Note: the PDK is modified. The flow below ran on ASAP7 with modified .lib files, in which the cells' delays, pin capacitances and power were randomly rescaled. The results are therefore not those of the original ASAP7. The other PDK files (.lef, .gds, wire RC) are unchanged.

**config.mk**
```make
export PLATFORM = asap7
export DESIGN_NAME = timer
export DESIGN_NICKNAME = d
export VERILOG_FILES = /design/src/rtl/timer.sv
export SDC_FILE = /design/constraint.sdc
export NUM_CORES = 1
export LEC_CHECK = 0
export ABC_AREA = 1
export BC_NLDM_LIB_FILES = /design/modified/asap7sc7p5t_AO_RVT_FF_nldm_211120.lib /design/modified/asap7sc7p5t_INVBUF_RVT_FF_nldm_220122.lib /design/modified/asap7sc7p5t_OA_RVT_FF_nldm_211120.lib /design/modified/asap7sc7p5t_SIMPLE_RVT_FF_nldm_211120.lib /design/modified/asap7sc7p5t_SEQ_RVT_FF_nldm_220123.lib
export BUFFER_PORTS_ARGS = -buffer_cell BUFx4_ASAP7_75t_R
export CORE_AREA = 1 1 5.1 5.3
export CORNER = BC
export DETAILED_ROUTE_END_ITERATION = 6
export DIE_AREA = 0 0 6.1 6.3
export HOLD_SLACK_MARGIN = 12.0
export PLACE_DENSITY = 0.8
export SLEW_MARGIN = 20
export SYNTH_ARGS = -nofsm -noshare
export SYNTH_HDL_FRONTEND = slang
export SYNTH_SLANG_ARGS = --single-unit
```
**constraint.sdc**
```tcl
# times in ps, capacitances in fF
create_clock -name clk -period 170 [get_ports clk]
set_input_delay 25.5 -clock clk [delete_from_list [all_inputs] [get_ports clk]]
set_output_delay 25.5 -clock clk [all_outputs]
set_load 1 [all_outputs]
```
**src/rtl/timer.sv**
```systemverilog
// Retriggerable period timer.
// A start seen while idle launches a period of STOP_COUNT cycles; done is a
// one-cycle pulse on the last cycle of the period. A start seen during the
// done cycle chains straight into the next period with no idle gap.
`timescale 1ns/1ps
module timer #(
  parameter int STOP_COUNT = 100
) (
  input  logic clk,
  input  logic rst_n,
  input  logic start,
  output logic done
);

  // Counter is wide enough to hold STOP_COUNT itself without wrapping.
  localparam int CNT_W = (STOP_COUNT < 1) ? 1 : $clog2(STOP_COUNT + 1);
  localparam logic [CNT_W-1:0] CNT_STOP = CNT_W'(STOP_COUNT);
  localparam logic [CNT_W-1:0] CNT_ZERO = '0;
  localparam logic [CNT_W-1:0] CNT_ONE  = CNT_W'(1);

  typedef enum logic {
    IDLE = 1'b0,
    RUN  = 1'b1
  } state_e;

  state_e           state_q, state_d;
  logic [CNT_W-1:0] cnt_q,   cnt_d;
  logic             done_q,  done_d;
  logic             at_stop;

  // Last cycle of the current period, decoded from registered state only.
  assign at_stop = (state_q == RUN) && (cnt_q == CNT_STOP);

  // Next-state, next-count and next-done decode.
  always_comb begin
    state_d = state_q;
    cnt_d   = cnt_q;
    done_d  = 1'b0;
    unique case (state_q)
      IDLE: begin
        if (start) begin
          state_d = RUN;
          cnt_d   = CNT_ZERO;
        end
      end
      RUN: begin
        if (!at_stop) begin
          // start is deliberately ignored mid-period: no restart, no extension.
          cnt_d = cnt_q + CNT_ONE;
        end else if (start) begin
          // Seamless retrigger: the done cycle counts as cycle 0 of the next
          // period, so the next period resumes at 1.
          cnt_d = CNT_ONE;
        end else begin
          state_d = IDLE;
          cnt_d   = CNT_ZERO;
        end
      end
      default: begin
        state_d = IDLE;
        cnt_d   = CNT_ZERO;
      end
    endcase
    // done is registered from the next-state values, so it equals
    // (RUN && cnt==STOP_COUNT) of the flops and cannot glitch on start.
    done_d = (state_d == RUN) && (cnt_d == CNT_STOP);
  end

  // State, counter and done registers; reset forces idle immediately.
  always_ff @(posedge clk or negedge rst_n) begin
    if (!rst_n) begin
      state_q <= IDLE;
      cnt_q   <= CNT_ZERO;
      done_q  <= 1'b0;
    end else begin
      state_q <= state_d;
      cnt_q   <= cnt_d;
      done_q  <= done_d;
    end
  end

  assign done = done_q;

endmodule

```
**asap7_excerpts/config.mk**
```make
# Some lines of asap7/config.mk
# A value set with ?= is a default, which the design's own settings replace.
export DONT_USE_CELLS          = *x1p*_ASAP7* *xp*_ASAP7*
export DONT_USE_CELLS          += SDF* ICG*
export IO_PLACER_H             ?= M4
export IO_PLACER_V             ?= M5
export PLACE_DENSITY ?= 0.60
export MIN_ROUTING_LAYER       ?= M2
export MIN_CLK_ROUTING_LAYER   ?= M4
export MAX_ROUTING_LAYER       ?= M7
```
**asap7_excerpts/tech.lef**
```lef
# Some lines of asap7/lef/asap7_tech_1x_201209.lef
LAYER M1
  TYPE ROUTING ;
  DIRECTION VERTICAL ;
  PITCH 0.036 ;
  WIDTH 0.018 ;
END M1
LAYER M2
  TYPE ROUTING ;
  DIRECTION HORIZONTAL ;
  WIDTH 0.018 ;
  PITCH 0.045 0.036 ;
END M2
LAYER M3
  TYPE ROUTING ;
  DIRECTION VERTICAL ;
  PITCH 0.036 ;
  WIDTH 0.018 ;
END M3
LAYER M4
  TYPE ROUTING ;
  DIRECTION HORIZONTAL ;
  PITCH 0.048 ;
  WIDTH 0.024 ;
END M4
LAYER M5
  TYPE ROUTING ;
  DIRECTION VERTICAL ;
  PITCH 0.048 ;
  WIDTH 0.024 ;
END M5
LAYER M6
  TYPE ROUTING ;
  DIRECTION HORIZONTAL ;
  PITCH 0.064 ;
  WIDTH 0.032 ;
END M6
LAYER M7
  TYPE ROUTING ;
  DIRECTION VERTICAL ;
  PITCH 0.064 ;
  WIDTH 0.032 ;
  TYPE ROUTING ;
  DIRECTION VERTICAL ;
END M7
# Some lines of asap7/lef/asap7sc7p5t_28_R_1x_220121a.lef
SITE asap7sc7p5t
  CLASS CORE ;
  SIZE 0.054 BY 0.270 ;
END asap7sc7p5t
```
**asap7_excerpts/setRC.tcl**
```tcl
# Some lines of asap7/setRC.tcl
# kohm/um and fF/um, for estimates until the routed wires are extracted.
set_layer_rc -layer M2 -resistance 4.62311E-02 -capacitance 1.84542E-01
set_layer_rc -layer M3 -resistance 3.63251E-02 -capacitance 1.53955E-01
set_layer_rc -layer M4 -resistance 2.03083E-02 -capacitance 1.89434E-01
set_layer_rc -layer M5 -resistance 1.93005E-02 -capacitance 1.71593E-01
set_layer_rc -layer M6 -resistance 1.18619E-02 -capacitance 1.76146E-01
set_layer_rc -layer M7 -resistance 1.25311E-02 -capacitance 1.47030E-01
set_wire_rc -signal -resistance 3.23151E-02 -capacitance 1.73323E-01
set_wire_rc -clock -resistance 5.13971E-02 -capacitance 1.44549E-01
```
**asap7_excerpts/modified/cells.lib**
```liberty
/* Modified .lib (not the original ASAP7 values) */
/* An excerpt, not the whole library; the values are the modified ones that the flow read. Cells:
   for some kinds of gate, the type with the most instances after synthesis (run 1). It also covers
   part of the worst setup path after synthesis (run 1). Some of that path's arcs have their delay
   table, with only the index points near the path's slews and loads. Further tables are examples,
   with their first few index points only. All files have the units and conditions of the first.
   Other cells, attributes and tables are omitted. */
/* /design/modified/asap7sc7p5t_AO_RVT_FF_nldm_211120.lib (modified) */
library (asap7sc7p5t_AO_RVT_FF_nldm_211120) {
  delay_model : table_lookup;
  capacitive_load_unit (1,ff);
  leakage_power_unit : "1pW";
  time_unit : "1ps";
  voltage_unit : "1V";
  input_threshold_pct_fall : 50;
  input_threshold_pct_rise : 50;
  nom_voltage : 0.77;
  output_threshold_pct_fall : 50;
  output_threshold_pct_rise : 50;
  slew_lower_threshold_pct_fall : 10;
  slew_lower_threshold_pct_rise : 10;
  slew_upper_threshold_pct_fall : 90;
  slew_upper_threshold_pct_rise : 90;
  lu_table_template (delay_template_7x7_x1) {
    variable_1 : input_net_transition;
    variable_2 : total_output_net_capacitance;
  }
  power_lut_template (power_template_7x7_x1) {
    variable_1 : input_transition_time;
    variable_2 : total_output_net_capacitance;
  }
  cell (AOI211x1_ASAP7_75t_R) {
    area : 0.17496;
    pin (Y) {
      direction : output;
      function : "(!A1 * !B * !C) + (!A2 * !B * !C)";
      max_capacitance : 46.08;
      timing () {
        related_pin : "A1";
        timing_sense : negative_unate;
        timing_type : combinational;
        cell_rise (delay_template_7x7_x1) {
          index_1 ("5, 10, 20");
          index_2 ("0.72, 1.44, 2.88");
          values ( \
            "7.99012, 10.2771, 14.8065", \
            "8.86224, 11.1598, 15.6965", \
            "10.1492, 12.6148, 17.2225" \
          );
        }
      }
    }
    pin (A1) {
      direction : input;
      capacitance : 0.842508;
    }
    pin (A2) {
      direction : input;
      capacitance : 0.91724;
    }
    pin (B) {
      direction : input;
      capacitance : 0.897067;
    }
    pin (C) {
      direction : input;
      capacitance : 0.974906;
    }
  }
  cell (AOI21x1_ASAP7_75t_R) {
    area : 0.11664;
    leakage_power () {
      value : 51.7073;
    }
    pin (Y) {
      direction : output;
      function : "(!A1 * !B) + (!A2 * !B)";
      max_capacitance : 23.04;
      internal_power () {
        related_pin : "B";
        when : "(!A1 * !A2)";
        rise_power (power_template_7x7_x1) {
          index_1 ("5, 10");
          index_2 ("0.36, 0.72");
          values ( \
            "0.214368, 0.217524", \
            "0.21076, 0.212511" \
          );
        }
      }
    }
    pin (A1) {
      direction : input;
      capacitance : 1.14061;
    }
    pin (A2) {
      direction : input;
      capacitance : 1.00259;
    }
    pin (B) {
      direction : input;
      capacitance : 1.14229;
    }
  }
}
/* /design/modified/asap7sc7p5t_INVBUF_RVT_FF_nldm_220122.lib (modified) */
library (asap7sc7p5t_INVBUF_RVT_FF_nldm_211120) {
  lu_table_template (delay_template_7x7_x1) {
    variable_1 : input_net_transition;
    variable_2 : total_output_net_capacitance;
  }
  cell (INVx1_ASAP7_75t_R) {
    area : 0.04374;
    leakage_power () {
      value : 15.3296;
    }
    pin (Y) {
      direction : output;
      function : "!A";
      max_capacitance : 46.08;
    }
    pin (A) {
      direction : input;
      capacitance : 0.840971;
    }
  }
  cell (INVx3_ASAP7_75t_R) {
    area : 0.0729;
    pin (Y) {
      direction : output;
      function : "!A";
      max_capacitance : 92.16;
      timing () {
        related_pin : "A";
        timing_sense : negative_unate;
        timing_type : combinational;
        cell_rise (delay_template_7x7_x1) {
          index_1 ("20, 40, 80, 160");
          index_2 ("2.88, 5.76");
          values ( \
            "9.1866, 12.6342", \
            "12.2812, 16.9204", \
            "16.4905, 22.7602", \
            "22.5936, 30.8821" \
          );
        }
      }
    }
    pin (A) {
      direction : input;
      capacitance : 2.41012;
    }
  }
}
/* /design/modified/asap7sc7p5t_OA_RVT_FF_nldm_211120.lib (modified) */
library (asap7sc7p5t_OA_RVT_FF_nldm_211120) {
  lu_table_template (delay_template_7x7_x1) {
    variable_1 : input_net_transition;
    variable_2 : total_output_net_capacitance;
  }
  cell (OAI21x1_ASAP7_75t_R) {
    area : 0.11664;
    leakage_power () {
      value : 39.3771;
    }
    pin (Y) {
      direction : output;
      function : "(!A1 * !A2) + (!B)";
      max_capacitance : 46.08;
      timing () {
        related_pin : "A1";
        timing_sense : negative_unate;
        timing_type : combinational;
        cell_rise (delay_template_7x7_x1) {
          index_1 ("5, 10");
          index_2 ("0.72, 1.44, 2.88");
          values ( \
            "5.79432, 7.25043, 10.0677", \
            "6.93844, 8.3717, 11.1976" \
          );
        }
      }
    }
    pin (A1) {
      direction : input;
      capacitance : 1.43748;
    }
    pin (A2) {
      direction : input;
      capacitance : 1.25155;
    }
    pin (B) {
      direction : input;
      capacitance : 1.59951;
    }
  }
}
/* /design/modified/asap7sc7p5t_SIMPLE_RVT_FF_nldm_211120.lib (modified) */
library (asap7sc7p5t_SIMPLE_RVT_FF_nldm_250407) {
  lu_table_template (delay_template_7x7) {
    variable_1 : input_net_transition;
    variable_2 : total_output_net_capacitance;
  }
  power_lut_template (power_template_7x7) {
    variable_1 : input_transition_time;
    variable_2 : total_output_net_capacitance;
  }
  cell (AND2x2_ASAP7_75t_R) {
    area : 0.08748;
    cell_leakage_power : 56.6615;
    leakage_power () {
      value : 56.6615;
    }
    pin (Y) {
      direction : output;
      function : "(A * B)";
      max_capacitance : 92.16;
    }
    pin (A) {
      direction : input;
      capacitance : 0.565527;
    }
    pin (B) {
      direction : input;
      capacitance : 0.577011;
    }
  }
  cell (AND3x4_ASAP7_75t_R) {
    area : 0.20412;
    pin (Y) {
      direction : output;
      function : "(A * B * C)";
      max_capacitance : 184.32;
      timing () {
        related_pin : "C";
        timing_sense : positive_unate;
        timing_type : combinational;
        cell_rise (delay_template_7x7) {
          index_1 ("10, 20");
          index_2 ("2.88, 5.76");
          values ( \
            "15.5937, 17.7204", \
            "16.6141, 18.7386" \
          );
        }
      }
    }
    pin (A) {
      direction : input;
      capacitance : 1.08526;
    }
    pin (B) {
      direction : input;
      capacitance : 1.04071;
    }
    pin (C) {
      direction : input;
      capacitance : 1.07619;
    }
  }
  cell (NAND2x1_ASAP7_75t_R) {
    area : 0.08748;
    cell_leakage_power : 31.3998;
    leakage_power () {
      value : 31.3998;
    }
    pin (Y) {
      direction : output;
      function : "(!A) + (!B)";
      max_capacitance : 46.08;
      timing () {
        related_pin : "B";
        timing_sense : negative_unate;
        timing_type : combinational;
        cell_fall (delay_template_7x7) {
          index_1 ("20, 40");
          index_2 ("0.72, 1.44, 2.88");
          values ( \
            "8.50491, 11.2533, 15.6209", \
            "10.1857, 13.874, 19.6513" \
          );
        }
      }
      internal_power () {
        related_pin : "B";
        rise_power (power_template_7x7) {
          index_1 ("5, 10");
          index_2 ("0.72, 1.44, 2.88");
          values ( \
            "0.155395, 0.169897, 0.183166", \
            "0.14173, 0.154312, 0.168946" \
          );
        }
      }
    }
    pin (A) {
      direction : input;
      capacitance : 0.981872;
    }
    pin (B) {
      direction : input;
      capacitance : 0.9833;
    }
  }
  cell (NOR2x1_ASAP7_75t_R) {
    area : 0.08748;
    cell_leakage_power : 31.6523;
    leakage_power () {
      value : 31.6523;
    }
    pin (Y) {
      direction : output;
      function : "(!A * !B)";
      max_capacitance : 46.08;
      timing () {
        related_pin : "A";
        timing_sense : negative_unate;
        timing_type : combinational;
        cell_rise (delay_template_7x7) {
          index_1 ("5, 10");
          index_2 ("0.72, 1.44, 2.88");
          values ( \
            "6.31528, 8.07355, 11.5125", \
            "7.44964, 9.26403, 12.7202" \
          );
        }
      }
    }
    pin (A) {
      direction : input;
      capacitance : 1.44896;
    }
    pin (B) {
      direction : input;
      capacitance : 1.46857;
    }
  }
  cell (OR2x2_ASAP7_75t_R) {
    area : 0.08748;
    cell_leakage_power : 77.9633;
    leakage_power () {
      value : 77.9633;
    }
    pin (Y) {
      direction : output;
      function : "(A) + (B)";
      max_capacitance : 92.16;
    }
    pin (A) {
      direction : input;
      capacitance : 0.729131;
    }
    pin (B) {
      direction : input;
      capacitance : 0.726493;
    }
  }
  cell (OR4x1_ASAP7_75t_R) {
    area : 0.10206;
    pin (Y) {
      direction : output;
      function : "(A) + (B) + (C) + (D)";
      max_capacitance : 46.08;
      timing () {
        related_pin : "D";
        timing_sense : positive_unate;
        timing_type : combinational;
        cell_fall (delay_template_7x7) {
          index_1 ("5, 10, 20, 40");
          index_2 ("0.72, 1.44, 2.88");
          values ( \
            "16.3055, 18.1473, 21.1597", \
            "16.8143, 18.6547, 21.664", \
            "17.7783, 19.6237, 22.6329", \
            "19.2993, 21.1839, 24.2365" \
          );
        }
      }
    }
    pin (A) {
      direction : input;
      capacitance : 0.834301;
    }
    pin (B) {
      direction : input;
      capacitance : 0.779329;
    }
    pin (C) {
      direction : input;
      capacitance : 0.777664;
    }
    pin (D) {
      direction : input;
      capacitance : 0.800663;
    }
  }
  cell (TIEHIx1_ASAP7_75t_R) {
    area : 0.04374;
    cell_leakage_power : 0.622689;
    leakage_power () {
      value : 0.622689;
    }
    pin (H) {
      direction : output;
      function : "1";
    }
  }
  cell (XOR2x2_ASAP7_75t_R) {
    area : 0.16038;
    cell_leakage_power : 96.2092;
    leakage_power () {
      value : 96.2092;
    }
    pin (Y) {
      direction : output;
      function : "(A * !B) + (!A * B)";
      max_capacitance : 92.16;
      timing () {
        related_pin : "A";
        timing_sense : non_unate;
        timing_type : combinational;
        cell_rise (delay_template_7x7) {
          index_1 ("5, 10");
          index_2 ("1.44, 2.88, 5.76");
          values ( \
            "16.6643, 18.5294, 21.7042", \
            "17.7229, 19.5909, 22.7651" \
          );
        }
      }
    }
    pin (A) {
      direction : input;
      capacitance : 1.30453;
    }
    pin (B) {
      direction : input;
      capacitance : 1.41708;
    }
  }
}
/* /design/modified/asap7sc7p5t_SEQ_RVT_FF_nldm_220123.lib (modified) */
library (asap7sc7p5t_SEQ_RVT_FF_nldm_220123) {
  lu_table_template (delay_template_7x7) {
    variable_1 : input_net_transition;
    variable_2 : total_output_net_capacitance;
  }
  power_lut_template (passive_power_template_7x1) {
    variable_1 : input_transition_time;
  }
  cell (DFFASRHQNx1_ASAP7_75t_R) {
    area : 0.37908;
    leakage_power () {
      value : 72.455;
    }
    pin (QN) {
      direction : output;
      function : "IQN";
      max_capacitance : 46.08;
      timing () {
        related_pin : "CLK";
        timing_sense : non_unate;
        timing_type : rising_edge;
        cell_fall (delay_template_7x7) {
          index_1 ("5, 10");
          index_2 ("2.88, 5.76, 11.52");
          values ( \
            "44.8863, 54.1343, 69.0487", \
            "46.3627, 55.6079, 70.5217" \
          );
        }
      }
    }
    pin (CLK) {
      direction : input;
      capacitance : 0.488057;
      internal_power () {
        when : "(!D * !RESETN * !SETN * !QN)";
        rise_power (passive_power_template_7x1) {
          index_1 ("5, 10, 20");
          values ( \
            "0.28098, 0.276914, 0.272976" \
          );
        }
      }
    }
    pin (D) {
      direction : input;
      capacitance : 0.604726;
    }
    pin (RESETN) {
      direction : input;
      capacitance : 0.778822;
    }
    pin (SETN) {
      direction : input;
      capacitance : 1.12953;
    }
    ff (IQN,IQNN) {
      clear : "!SETN";
      clocked_on : "CLK";
      next_state : "!D";
      preset : "!RESETN";
    }
  }
}
```
The following results are with the modified .lib, not the original.
## The excerpt's cells in the synthesized netlist (run 1)

Cells by type:

| cell | number | area (um^2) |
|---|---|---|
| DFFASRHQNx1 | 9 | 3.412 |
| NAND2x1 | 7 | 0.612 |
| AND2x2 | 6 | 0.525 |
| AOI21x1 | 5 | 0.583 |
| OR2x2 | 4 | 0.350 |
| INVx1 | 4 | 0.175 |
| OR4x1 | 3 | 0.306 |
| NOR2x1 | 3 | 0.262 |
| XOR2x2 | 2 | 0.321 |
| OAI21x1 | 2 | 0.233 |
| AND3x4 | 1 | 0.204 |
| AOI211x1 | 1 | 0.175 |
| INVx3 | 1 | 0.073 |
| TIEHIx1 | 1 | 0.044 |
| other types (5) | 11 | 1.050 |
| all cells | 60 | 8.325 |

## Worst setup path after synthesis (run 1), arc by arc

OpenSTA, ideal clock, no wires.

- Path kind: reg-to-reg
- Clock arrival at the launching flip-flop: 0.0 ps

Arcs:

| cell | arc | edge in and out | slew at the input (ps) | load capacitance (fF) | cell delay (ps) | output arrival (ps) |
|---|---|---|---|---|---|---|
| DFFASRHQNx1 | CLK->QN | rise->fall | 0.0 | 8.80 | 60.5 | 60.5 |
| INVx3 | A->Y | fall->rise | 52.2 | 5.00 | 17.3 | 77.9 |
| NAND2x1 | B->Y | rise->fall | 21.2 | 0.80 | 8.9 | 86.8 |
| OR4x1 | D->Y | fall->fall | 11.5 | 2.44 | 20.9 | 107.7 |
| AOI211x1 | A1->Y | fall->rise | 12.1 | 1.08 | 10.3 | 118.0 |
| AND3x4 | C->Y | rise->rise | 15.8 | 0.60 | 14.5 | 132.5 |

- Arrival time: 132.5 ps
- Data required time: 156.1 ps
- Path slack: 23.6 ps

The following results are with the modified .lib, not the original.
==> run summary, run 1 <==
• timing endpoint of the critical path: done$_DFF_PN0_
• vertical extent of the die: 6.300 microns
• result of the run: completed
• post-synthesis cell area: 8.325 sq um
• area of the placeable core: 16.40 sq um
• pin count of the biggest net entering global routing: 10
• setup slack of the most critical reg-to-reg path: 14 ps
• Peak Freq: 6408 MHz
• hold crit path type: input pin to flip-flop
• post-route minimum period: 156.0 ps
• WL/cell: 1.157 microns
• Crit path arrival time: 179 ps
• multi-input combinational cell area: 4.447 sq um
• initial cell density of the core: 0.5076
• fraction of layout instances using a drive strength above 1: 0.3718
• most frequent cells in the layout: 9 x DFFASRHQNx1_ASAP7_75t_R, 9 x TIEHIx1_ASAP7_75t_R, 7 x NAND2x1_ASAP7_75t_R
• CTS HTree Levels: 1
• Crit path largest cell delay: 66 ps
• CP startpoint kind: flip-flop
• CP max FO: 7
• overflow left after global routing: 0
• Max transition margin: 0.7912
• M4 WL post-DR: 6 microns
• final number of max-transition violations: 0
• setup_tns: 0 ps
• Diodes inserted: 0
• Hold Violations, Final: 0
• fill count: 92
• number of detailed-routing iterations run before antenna repair: 2
• sequential cell area: 3.412 sq um
• clock transition time at the flip-flop clock pins of the worst setup and hold paths: 14 ps
• number of synthesized register bits: 9
• share of the yosys chip area belonging to registers: 0.4098
• type of the worst setup path: flip-flop to flip-flop
• average cell area after synthesis: 0.1387 sq um
• total number of vias: 553
• Final GP Congestion: 0.4835
• detailed placement HPWL: 100.6 microns
• Crit. Startpoint: state_q$_DFF_PN0_
• cell with the biggest individual delay on the critical path: DFFASRHQNx1_ASAP7_75t_R
• Warnings, synthesis: 1
• Worst R2R Start: state_q$_DFF_PN0_
• number of core rows: 15
• total design power: 312.4 uW
• power density normalized to cell area: 30090 nW/um^2
• max-capacitance violation count: 0
• Routed Wire Length: 125 microns
• setup bufs post-CTS: 0
• number of buffers inserted during clock tree synthesis: 3
• DRC violation count after routing: 0
• portion of the clock cycle consumed by the worst path in the final layout: 0.9179
• IO Port Bufs: 3
• actual slew at the worst max-slew pin: 66.83 ps
• clock sink total: 9
• unrepaired setup endpoints after global routing: no
• hold_buf cts: 2
• maximum resistive drop on vdd: 6.875 mV
• Resize count post-CTS: 0
• Total GRT Usage: 0.04474
• via count of the first global-routing pass: 519
• number of setup violations in the final report: 0
• worst skew pair latency: 34 ps
• Max Buffers Root-to-Sink: 2
• DIE WIDTH: 6.100 microns
• critical path data required time: 193 ps
• number of DRC markers after the initial detailed-route iteration: 11
• Distinct cells, synth: 19
• path depth of the worst reg2reg path: 5
• critical path capture point type: flip-flop
• io pins: 4
• wire length of the first global-routing pass: 213 microns
• Leak: 2.745 nW
• worst-case clock skew: 1.850 ps
• worst r2r dst: done$_DFF_PN0_
• count of mapped cells out of synthesis: 60
• cell chain of the critical path: INVx3 -> NAND2x1 -> OR4x1 -> AOI211x1 -> AND3x4
• cell chosen for the clock root: BUFx2_ASAP7_75t_R
• via count normalized by instance count: 5.120
• number of nets in the layout: 82
• area delta synth->final: 24.70%
• overall die area: 38.43 sq um
• routed length on M2: 53 microns
• amount of wire on M3 after detailed routing: 62 microns
• clock tree from TritonCTS: done
• Routed Antenna Nets: 0
## kinds of logic after synthesis
family	Yosys count	synth area share
buf+inv	8	0.05079
compound gates	11	0.1576
simple gates	29	0.3380
flops	9	0.4098
xor+xnor	2	0.03853
other cells	1	0.005254
## registers in the layout, indices dropped and copies added, names as in the netlist
signal   count
cnt_q        7
done         1
state_q      1
## metal layers
| metal | part of all wire | global-route usage |
|---|---|---|
| M2 | 0.42 | 0.1027 |
| M3 | 0.50 | 0.08299 |
| M4 | 0.048 | 0.01147 |
| M5 | 0.024 | 0.02285 |
| M6 | 0 | 0 |
| M7 | 0 | 0 |
## worst min path at each step
stage / from / to / cells after the start
finish: start / state_q$_DFF_PN0_ / 3
global route: start / state_q$_DFF_PN0_ / 3
CTS: start / state_q$_DFF_PN0_ / 3
detailed placement: rst_n / cnt_q[5]$_DFF_PN0_ / 1
global placement: rst_n / cnt_q[5]$_DFF_PN0_ / 1
floorplan: rst_n / cnt_q[0]$_DFF_PN0_ / 0
## synth_stat cells
master / n / area [sq um]
INVx2_ASAP7_75t_R: 3 / 0.1750
OAI22x1_ASAP7_75t_R: 1 / 0.1458
AO21x1_ASAP7_75t_R: 2 / 0.1750
OR2x2_ASAP7_75t_R: 4 / 0.3499
TIEHIx1_ASAP7_75t_R: 1 / 0.04374
NOR2x1_ASAP7_75t_R: 3 / 0.2624
XOR2x2_ASAP7_75t_R: 2 / 0.3208
AND3x1_ASAP7_75t_R: 3 / 0.2624
NAND2x2_ASAP7_75t_R: 2 / 0.2916
AND3x4_ASAP7_75t_R: 1 / 0.2041
OR4x1_ASAP7_75t_R: 3 / 0.3062
OAI21x1_ASAP7_75t_R: 2 / 0.2333
NAND2x1_ASAP7_75t_R: 7 / 0.6124
INVx3_ASAP7_75t_R: 1 / 0.07290
INVx1_ASAP7_75t_R: 4 / 0.1750
DFFASRHQNx1_ASAP7_75t_R: 9 / 3.412
AND2x2_ASAP7_75t_R: 6 / 0.5249
AOI211x1_ASAP7_75t_R: 1 / 0.1750
AOI21x1_ASAP7_75t_R: 5 / 0.5832
## power by group
part | leakage [nW] | internal [mW] | total [mW] | switching [mW]
combinational | 2.28 | 0.0545 | 0.139 | 0.0843
clock | 0.0678 | 0.0214 | 0.0503 | 0.0289
sequential | 0.392 | 0.0890 | 0.123 | 0.0343
total | 2.74 | 0.165 | 0.312 | 0.148
## area by class of cell
type                    instances  share of cell area
multi-input cells              42              0.4284
flip-flops and latches          9              0.3287
well taps                      30             0.08427
repair buffers                  6             0.05197
inverters                       8             0.04073
tie cells                       9             0.03792
clock buffers                   4             0.02809
## worst max-delay path, delay by kind of cell, from the launching register on
family,cells,cell delay (ps)
buffers and inverters,1,20
and+or+nand+nor,3,46
DFF,1,66
AOI/OAI and AO/OA,1,11
## per-stage QoR
| step | instance area, sq um | hold WS, ps | setup slack, ps | util | cells |
|---|---|---|---|---|---|
| finish | 10.38 | 16.05 | 13.95 | 0.6329 | 108 |
| global route | 10.38 | 15.04 | 10.91 | 0.6329 | 108 |
| CTS | 10.38 | 15.41 | 15.42 | 0.6329 | 108 |
| detailed placement | 9.944 | 36.88 | 16.53 | 0.6062 | 102 |
| global placement | 9.944 | 36.76 | 18.37 | 0.6062 | 102 |
| floorplan | 8.675 | 9.273 | 23.59 | - | 68 |
Power figures use the tool's default switching activity.
==> run 2: changes to the inputs <==
- PLACE_DENSITY: 0.8 -> 0.71
- clock period: 170 -> 180 ps (I/O delays scaled with it)
The following results are with the modified .lib, not the original.
==> run 2 against run 1 <==
Sequential power shrank 5%. Total power shrank 6.4%. Count of clock-buffer cells in the layout is the same. Final area shrank 0.84%. Maximum frequency grew 0.36%. Worst setup slack gained 11 ps. Sequential cell count is the same. Clock power shrank 5.4%. Core utilization shrank 0.53 points.
==> run summary, run 2 (synthesized netlist as in run 1, its figures left out) <==
• result of the run: completed
• number of core rows: 15, unchanged
• detailed placement HPWL: 101.1 microns, +0.50%
• initial cell density of the core: 0.5076, unchanged
• maximum resistive drop on vdd: 5.600 mV, -19%
• post-route non-filler standard cell count: 107, -0.93%
• clock sink total: 9, unchanged
• critical path data required time: 203 ps, +10 ps
• portion of the clock cycle consumed by the worst path in the final layout: 0.8638, -0.05408
• area delta synth->final: 23.65%
• number of setup violations in the final report: 0, unchanged
• Max transition margin: 0.7871, -0.004099
• critical path capture point type: flip-flop
• Routed Antenna Nets: 0, unchanged
• vertical extent of the die: 6.300 microns, unchanged
• post-route minimum period: 155.5 ps, -0.5547 ps
• register with the highest flop count: cnt_q
• CTS HTree Levels: 1, unchanged
• clock transition time at the flip-flop clock pins of the worst setup and hold paths: 14 ps, about the same
• cell depth of the worst hold path: 3, unchanged
• final number of max-transition violations: 0, unchanged
• via count of the first global-routing pass: 530, +2.1%
• Clk network pwr share: 0.163, +0.002
• Diodes inserted: 0, unchanged
• design internal power: 154.8 uW, -6.1%
• type of the worst setup path: flip-flop to flip-flop
• WL/cell: 1.121 microns, -3.1%
• number of nets in the layout: 81, -1.2%
• wire length of the first global-routing pass: 210 microns, -1.4%
• setup slack of the most critical reg-to-reg path: 25 ps, +11 ps
• layer with the highest usage after global routing: M2
• Hold Violations, Final: 0, unchanged
• overflow left after global routing: 0, unchanged
• path depth of the worst reg2reg path: 5, unchanged
• pin count of the biggest net entering global routing: 10, unchanged
• number of detailed-routing iterations run before antenna repair: 2, unchanged
• combinational fraction of design power: 0.437, -0.007
• Final Cell Area: 10.29 sq um, -0.84%
• DIE WIDTH: 6.100 microns, unchanged
• worst skew pair latency: 34 ps, about the same
• hold_buf cts: 2, unchanged
• placed instance area: 9.856 sq um, -0.88%
• max-capacitance violation count: 0, unchanged
• CP startpoint kind: flip-flop
• Max Buffers Root-to-Sink: 2, unchanged
• Crit path arrival time: 179 ps, about the same
• Leak: 2.685 nW, -2.2%
• overall die area: 38.43 sq um, unchanged
• Peak Freq: 6431 MHz, +0.36%
• max FFs per register: 7, unchanged
• DRC violation count after routing: 0, unchanged
• via count normalized by instance count: 5.000, -2.4%
• Sw Share: 0.4707, -0.001532
• post-place setup slack: 26.31 ps, +9.787 ps
• number of buffers inserted during clock tree synthesis: 3, unchanged
• total net switching power: 137.7 uW, -6.7%
• Resize count post-CTS: 0, unchanged
• cell count after placement: 101, -0.98%
• final hold slack: 17.02 ps, +0.9776 ps
• setup_tns: 0 ps, unchanged
• actual slew at the worst max-slew pin: 68.14 ps, +1.312 ps
• cell chosen for the clock root: BUFx2_ASAP7_75t_R
• relative contribution of sequential cells to total power: 0.400, +0.005
• setup bufs post-CTS: 0, unchanged
• M2 track demand over resource in global routing: 0.09792, -0.004780
• Routed Wire Length: 120 microns, -4.0%
• worst-case clock skew: 1.934 ps, +0.08369 ps
• Final GP Congestion: 0.4854, +0.39%
• final worst slack: 24.51 ps, +10.55 ps
• IO Port Bufs: 3, unchanged
• clock tree from TritonCTS: done
• power density normalized to cell area: 28410 nW/um^2, -5.6%
• area of the placeable core: 16.40 sq um, unchanged
• number of DRC markers after the initial detailed-route iteration: 3, -8
• CP max FO: 7, unchanged
• M3 Use GR: 0.08218, -0.0008137
• io pins: 4, unchanged
• most frequent cells in the layout: 9 x DFFASRHQNx1_ASAP7_75t_R, 9 x TIEHIx1_ASAP7_75t_R, 7 x NAND2x1_ASAP7_75t_R
• fraction of layout instances using a drive strength above 1: 0.3636, -0.008159
• M4 Use GR: 0.01720, +0.005734
• Total GRT Usage: 0.04612, +0.001385
• hold crit path type: input pin to flip-flop
• unrepaired setup endpoints after global routing: no
• total number of vias: 535, -3.3%
## run 2: cell count changes in the layout (fill, tap and decap cells not counted)
cell | previous run | this run
BUFx3_ASAP7_75t_R | 1 | 0
## run 2: cell type report
| type | instances | area (sq um) |
|---|---|---|
| Sequential cell | 9 | 3.412 |
| Tie cell | 9 | 0.3937 |
| Multi-Input combinational cell | 42 | 4.447 |
| Clock buffer | 4 | 0.2916 |
| Timing Repair Buffer | 5 | 0.4520 |
| Tap cell | 30 | 0.8748 |
| Fill cell | 95 | 6.109 |
| Inverter | 8 | 0.4228 |
## run 2: path summary, 6_finish.rpt
check,start,endpoint
setup / recovery,state_q$_DFF_PN0_,done$_DFF_PN0_
hold / removal,start,state_q$_DFF_PN0_
setup reg to reg,state_q$_DFF_PN0_,done$_DFF_PN0_
hold reg to reg,cnt_q[1]$_DFF_PN0_,cnt_q[1]$_DFF_PN0_
max in group asynchronous,rst_n,state_q$_DFF_PN0_
min in group asynchronous,rst_n,cnt_q[3]$_DFF_PN0_
## run 2: layer usage
layer / wire [microns] / share of wire
M7: 0 / 0
M6: 0 / 0
M5: 6 / 0.050
M4: 9 / 0.075
M3: 60 / 0.50
M2: 44 / 0.37
## run 2: critical path, stage by stage, from the launching register on
cell                     delay [ps]
DFFASRHQNx1_ASAP7_75t_R          66
INVx3_ASAP7_75t_R                19
NAND2x1_ASAP7_75t_R               9
OR4x1_ASAP7_75t_R                21
AOI211x1_ASAP7_75t_R             11
AND3x4_ASAP7_75t_R               15
## run 2: per-stage QoR
step                power (mW)    util
global route            0.3053  0.6276
finish                  0.2925  0.6276
global placement        0.2448  0.6009
detailed placement      0.2461  0.6009
CTS                     0.2942  0.6276
floorplan               0.2307       -
## run 2: power by group through the flow
stage	Clock [mW]	Sequential [mW]	Combinational, mW
2_1_floorplan	0	0.116	0.115
3_3_place_gp	0	0.119	0.126
3_5_place_dp	0	0.119	0.127
4_1_cts	0.0483	0.117	0.129
5_1_grt	0.0506	0.119	0.136
6_report	0.0476	0.117	0.128
==> run 3: changes to the inputs <==
- GPL_TIMING_DRIVEN: default -> 0
The following results are with the modified .lib, not the original.
==> run 3 against run 2 <==
Worst setup slack worse by 0.26 ps. Critical path depth stayed put. Register-to-register slack hardly changed. Global-route usage is 0.098 points lower. Clock power hardly changed. Non-clock buffer count stayed put. Final area stayed put. Combinational power hardly changed. Largest power group unchanged.
==> run summary, run 3 (synthesized netlist as in run 1, its figures left out) <==
• critical path data required time: 204 ps, about the same
• portion of the clock cycle consumed by the worst path in the final layout: 0.8653, +0.001429
• initial cell density of the core: 0.5076, unchanged
• number of buffers inserted during clock tree synthesis: 3, unchanged
• Max transition margin: 0.7953, +0.008244
• post-route minimum period: 155.7 ps, +0.2572 ps
• worst skew pair latency: 34 ps, about the same
• overflow left after global routing: 0, unchanged
• Total GRT Usage: 0.04514, -0.0009823
• cell chosen for the clock root: BUFx2_ASAP7_75t_R
• Routed Wire Length: 122 microns, +1.7%
• io pins: 4, unchanged
• setup_tns: 0 ps, unchanged
• amount of wire on M3 after detailed routing: 60 microns, unchanged
• area of the placeable core: 16.40 sq um, unchanged
• overall die area: 38.43 sq um, unchanged
• area delta synth->final: 23.65%, unchanged
• worst r2r dst: done$_DFF_PN0_
• final core occ: 0.6276, unchanged
• maximum resistive drop on vdd: 5.592 mV, -0.13%
• DIE WIDTH: 6.100 microns, unchanged
• hold worst-path end: state_q$_DFF_PN0_
• worst-case clock skew: 1.665 ps, -0.2691 ps
• detailed placement HPWL: 99.50 microns, -1.6%
• max-capacitance violation count: 0, unchanged
• Hold Violations, Final: 0, unchanged
• power density normalized to cell area: 28470 nW/um^2, +0.20%
• M4 Use GR: 0.01376, -0.003440
• path depth of the worst reg2reg path: 5, unchanged
• pin count of the biggest net entering global routing: 10, unchanged
• DRC violation count after routing: 0, unchanged
• register with the highest flop count: cnt_q
• fraction of layout instances using a drive strength above 1: 0.3636, unchanged
• Routed Antenna Nets: 0, unchanged
• most frequent cells in the layout: 9 x DFFASRHQNx1_ASAP7_75t_R, 9 x TIEHIx1_ASAP7_75t_R, 7 x NAND2x1_ASAP7_75t_R
• Worst R2R Start: state_q$_DFF_PN0_
• WL/cell: 1.140 microns, +1.7%
• sequential cell area: 3.412 sq um, unchanged
• M2 track demand over resource in global routing: 0.09979, +0.001875
• type of the worst setup path: flip-flop to flip-flop
• Peak Freq: 6421 MHz, -0.17%
• clock transition time at the flip-flop clock pins of the worst setup and hold paths: 15 ps, about the same
• CP startpoint kind: flip-flop
• CP max FO: 7, unchanged
• wire length of the first global-routing pass: 208 microns, -0.95%
• fill count: 100, +5.3%
• number of setup violations in the final report: 0, unchanged
• result of the run: completed
• via count of the first global-routing pass: 542, +2.3%
• layer with the highest usage after global routing: M2
• HP Start: start
• number of detailed-routing iterations run before antenna repair: 2, unchanged
• M4 WL post-DR: 5 microns, -44%
• hold crit path type: input pin to flip-flop
• vertical extent of the die: 6.300 microns, unchanged
• Resize count post-CTS: 0, unchanged
• final number of max-transition violations: 0, unchanged
• clock tree from TritonCTS: done
• M3 Use GR: 0.07811, -0.004068
• Diodes inserted: 0, unchanged
• number of core rows: 15, unchanged
• setup slack of the most critical reg-to-reg path: 24 ps, about the same
• Crit path arrival time: 179 ps, about the same
• number of DRC markers after the initial detailed-route iteration: 5, +2
• Leak: 2.685 nW, unchanged
• actual slew at the worst max-slew pin: 65.50 ps, -2.638 ps
• multi-input combinational cell area: 4.447 sq um, unchanged
• IO Port Bufs: 3, unchanged
• via count normalized by instance count: 5.037, +0.75%
• max FFs per register: 7, unchanged
• routed length on M2: 50 microns, +14%
• cell depth of the worst hold path: 3, unchanged
• CTS HTree Levels: 1, unchanged
• total number of vias: 539, +0.75%
• critical path capture point type: flip-flop
• clock sink total: 9, unchanged
• Max Buffers Root-to-Sink: 2, unchanged
• unrepaired setup endpoints after global routing: no
• number of nets in the layout: 81, unchanged
• Final GP Congestion: 0.4759, -2.0%
## run 3: what timing repair did
item	in CTS	in global routing
hold endpoints to repair	9	0
setup buffers	0	0
hold buffers	2	0
## run 3: power by group
part | switching, mW | internal, mW | total [mW]
logic | 0.0779 | 0.0505 | 0.128
registers | 0.0327 | 0.0841 | 0.117
clock network | 0.0278 | 0.0202 | 0.0479
## run 3: metrics by stage
step / hold slack, ps / worst slack, ps / std cells / area (sq um) / total power [mW]
after global routing: 15.75 / 20.61 / 107 / 10.29 / 0.3058
after global placement: 38.33 / 26.65 / 101 / 9.856 / 0.2448
after floorplan: 10.77 / 33.59 / 68 / 8.675 / 0.2307
after detailed placement: 38.52 / 26.82 / 101 / 9.856 / 0.2456
final: 16.69 / 24.25 / 107 / 10.29 / 0.2930
after CTS: 16.51 / 25.35 / 107 / 10.29 / 0.2941
## run 3: cell type report
class,count,area share
Multi-Input combinational cell,42,0.4320
Tap cell,30,0.08499
Clock buffer,4,0.02833
Tie cell,9,0.03824
Inverter,8,0.04108
Timing Repair Buffer,5,0.04391
Sequential cell,9,0.3314
## run 3: per-layer routing
layer	share of wire	vias up
M1	-	218
M2	0.41	295
M3	0.49	18
M4	0.041	6
M5	0.049	2
M6	0	0
M7	0	-
## run 3: how the worst max path moves through the flow
stage | from | slack, ps | end | cells after the start
finish | state_q$_DFF_PN0_ | 24 | done$_DFF_PN0_ | 5
global route | state_q$_DFF_PN0_ | 21 | done$_DFF_PN0_ | 5
CTS | state_q$_DFF_PN0_ | 25 | done$_DFF_PN0_ | 5
detailed placement | state_q$_DFF_PN0_ | 27 | done$_DFF_PN0_ | 5
global placement | state_q$_DFF_PN0_ | 27 | done$_DFF_PN0_ | 5
floorplan | state_q$_DFF_PN0_ | 34 | done$_DFF_PN0_ | 5
## run 3: worst max-delay path: stages (launching register included)
cell and delay (ps):
DFFASRHQNx1_ASAP7_75t_R 66, INVx3_ASAP7_75t_R 19, NAND2x1_ASAP7_75t_R 9, OR4x1_ASAP7_75t_R 21, AOI211x1_ASAP7_75t_R 12, AND3x4_ASAP7_75t_R 15
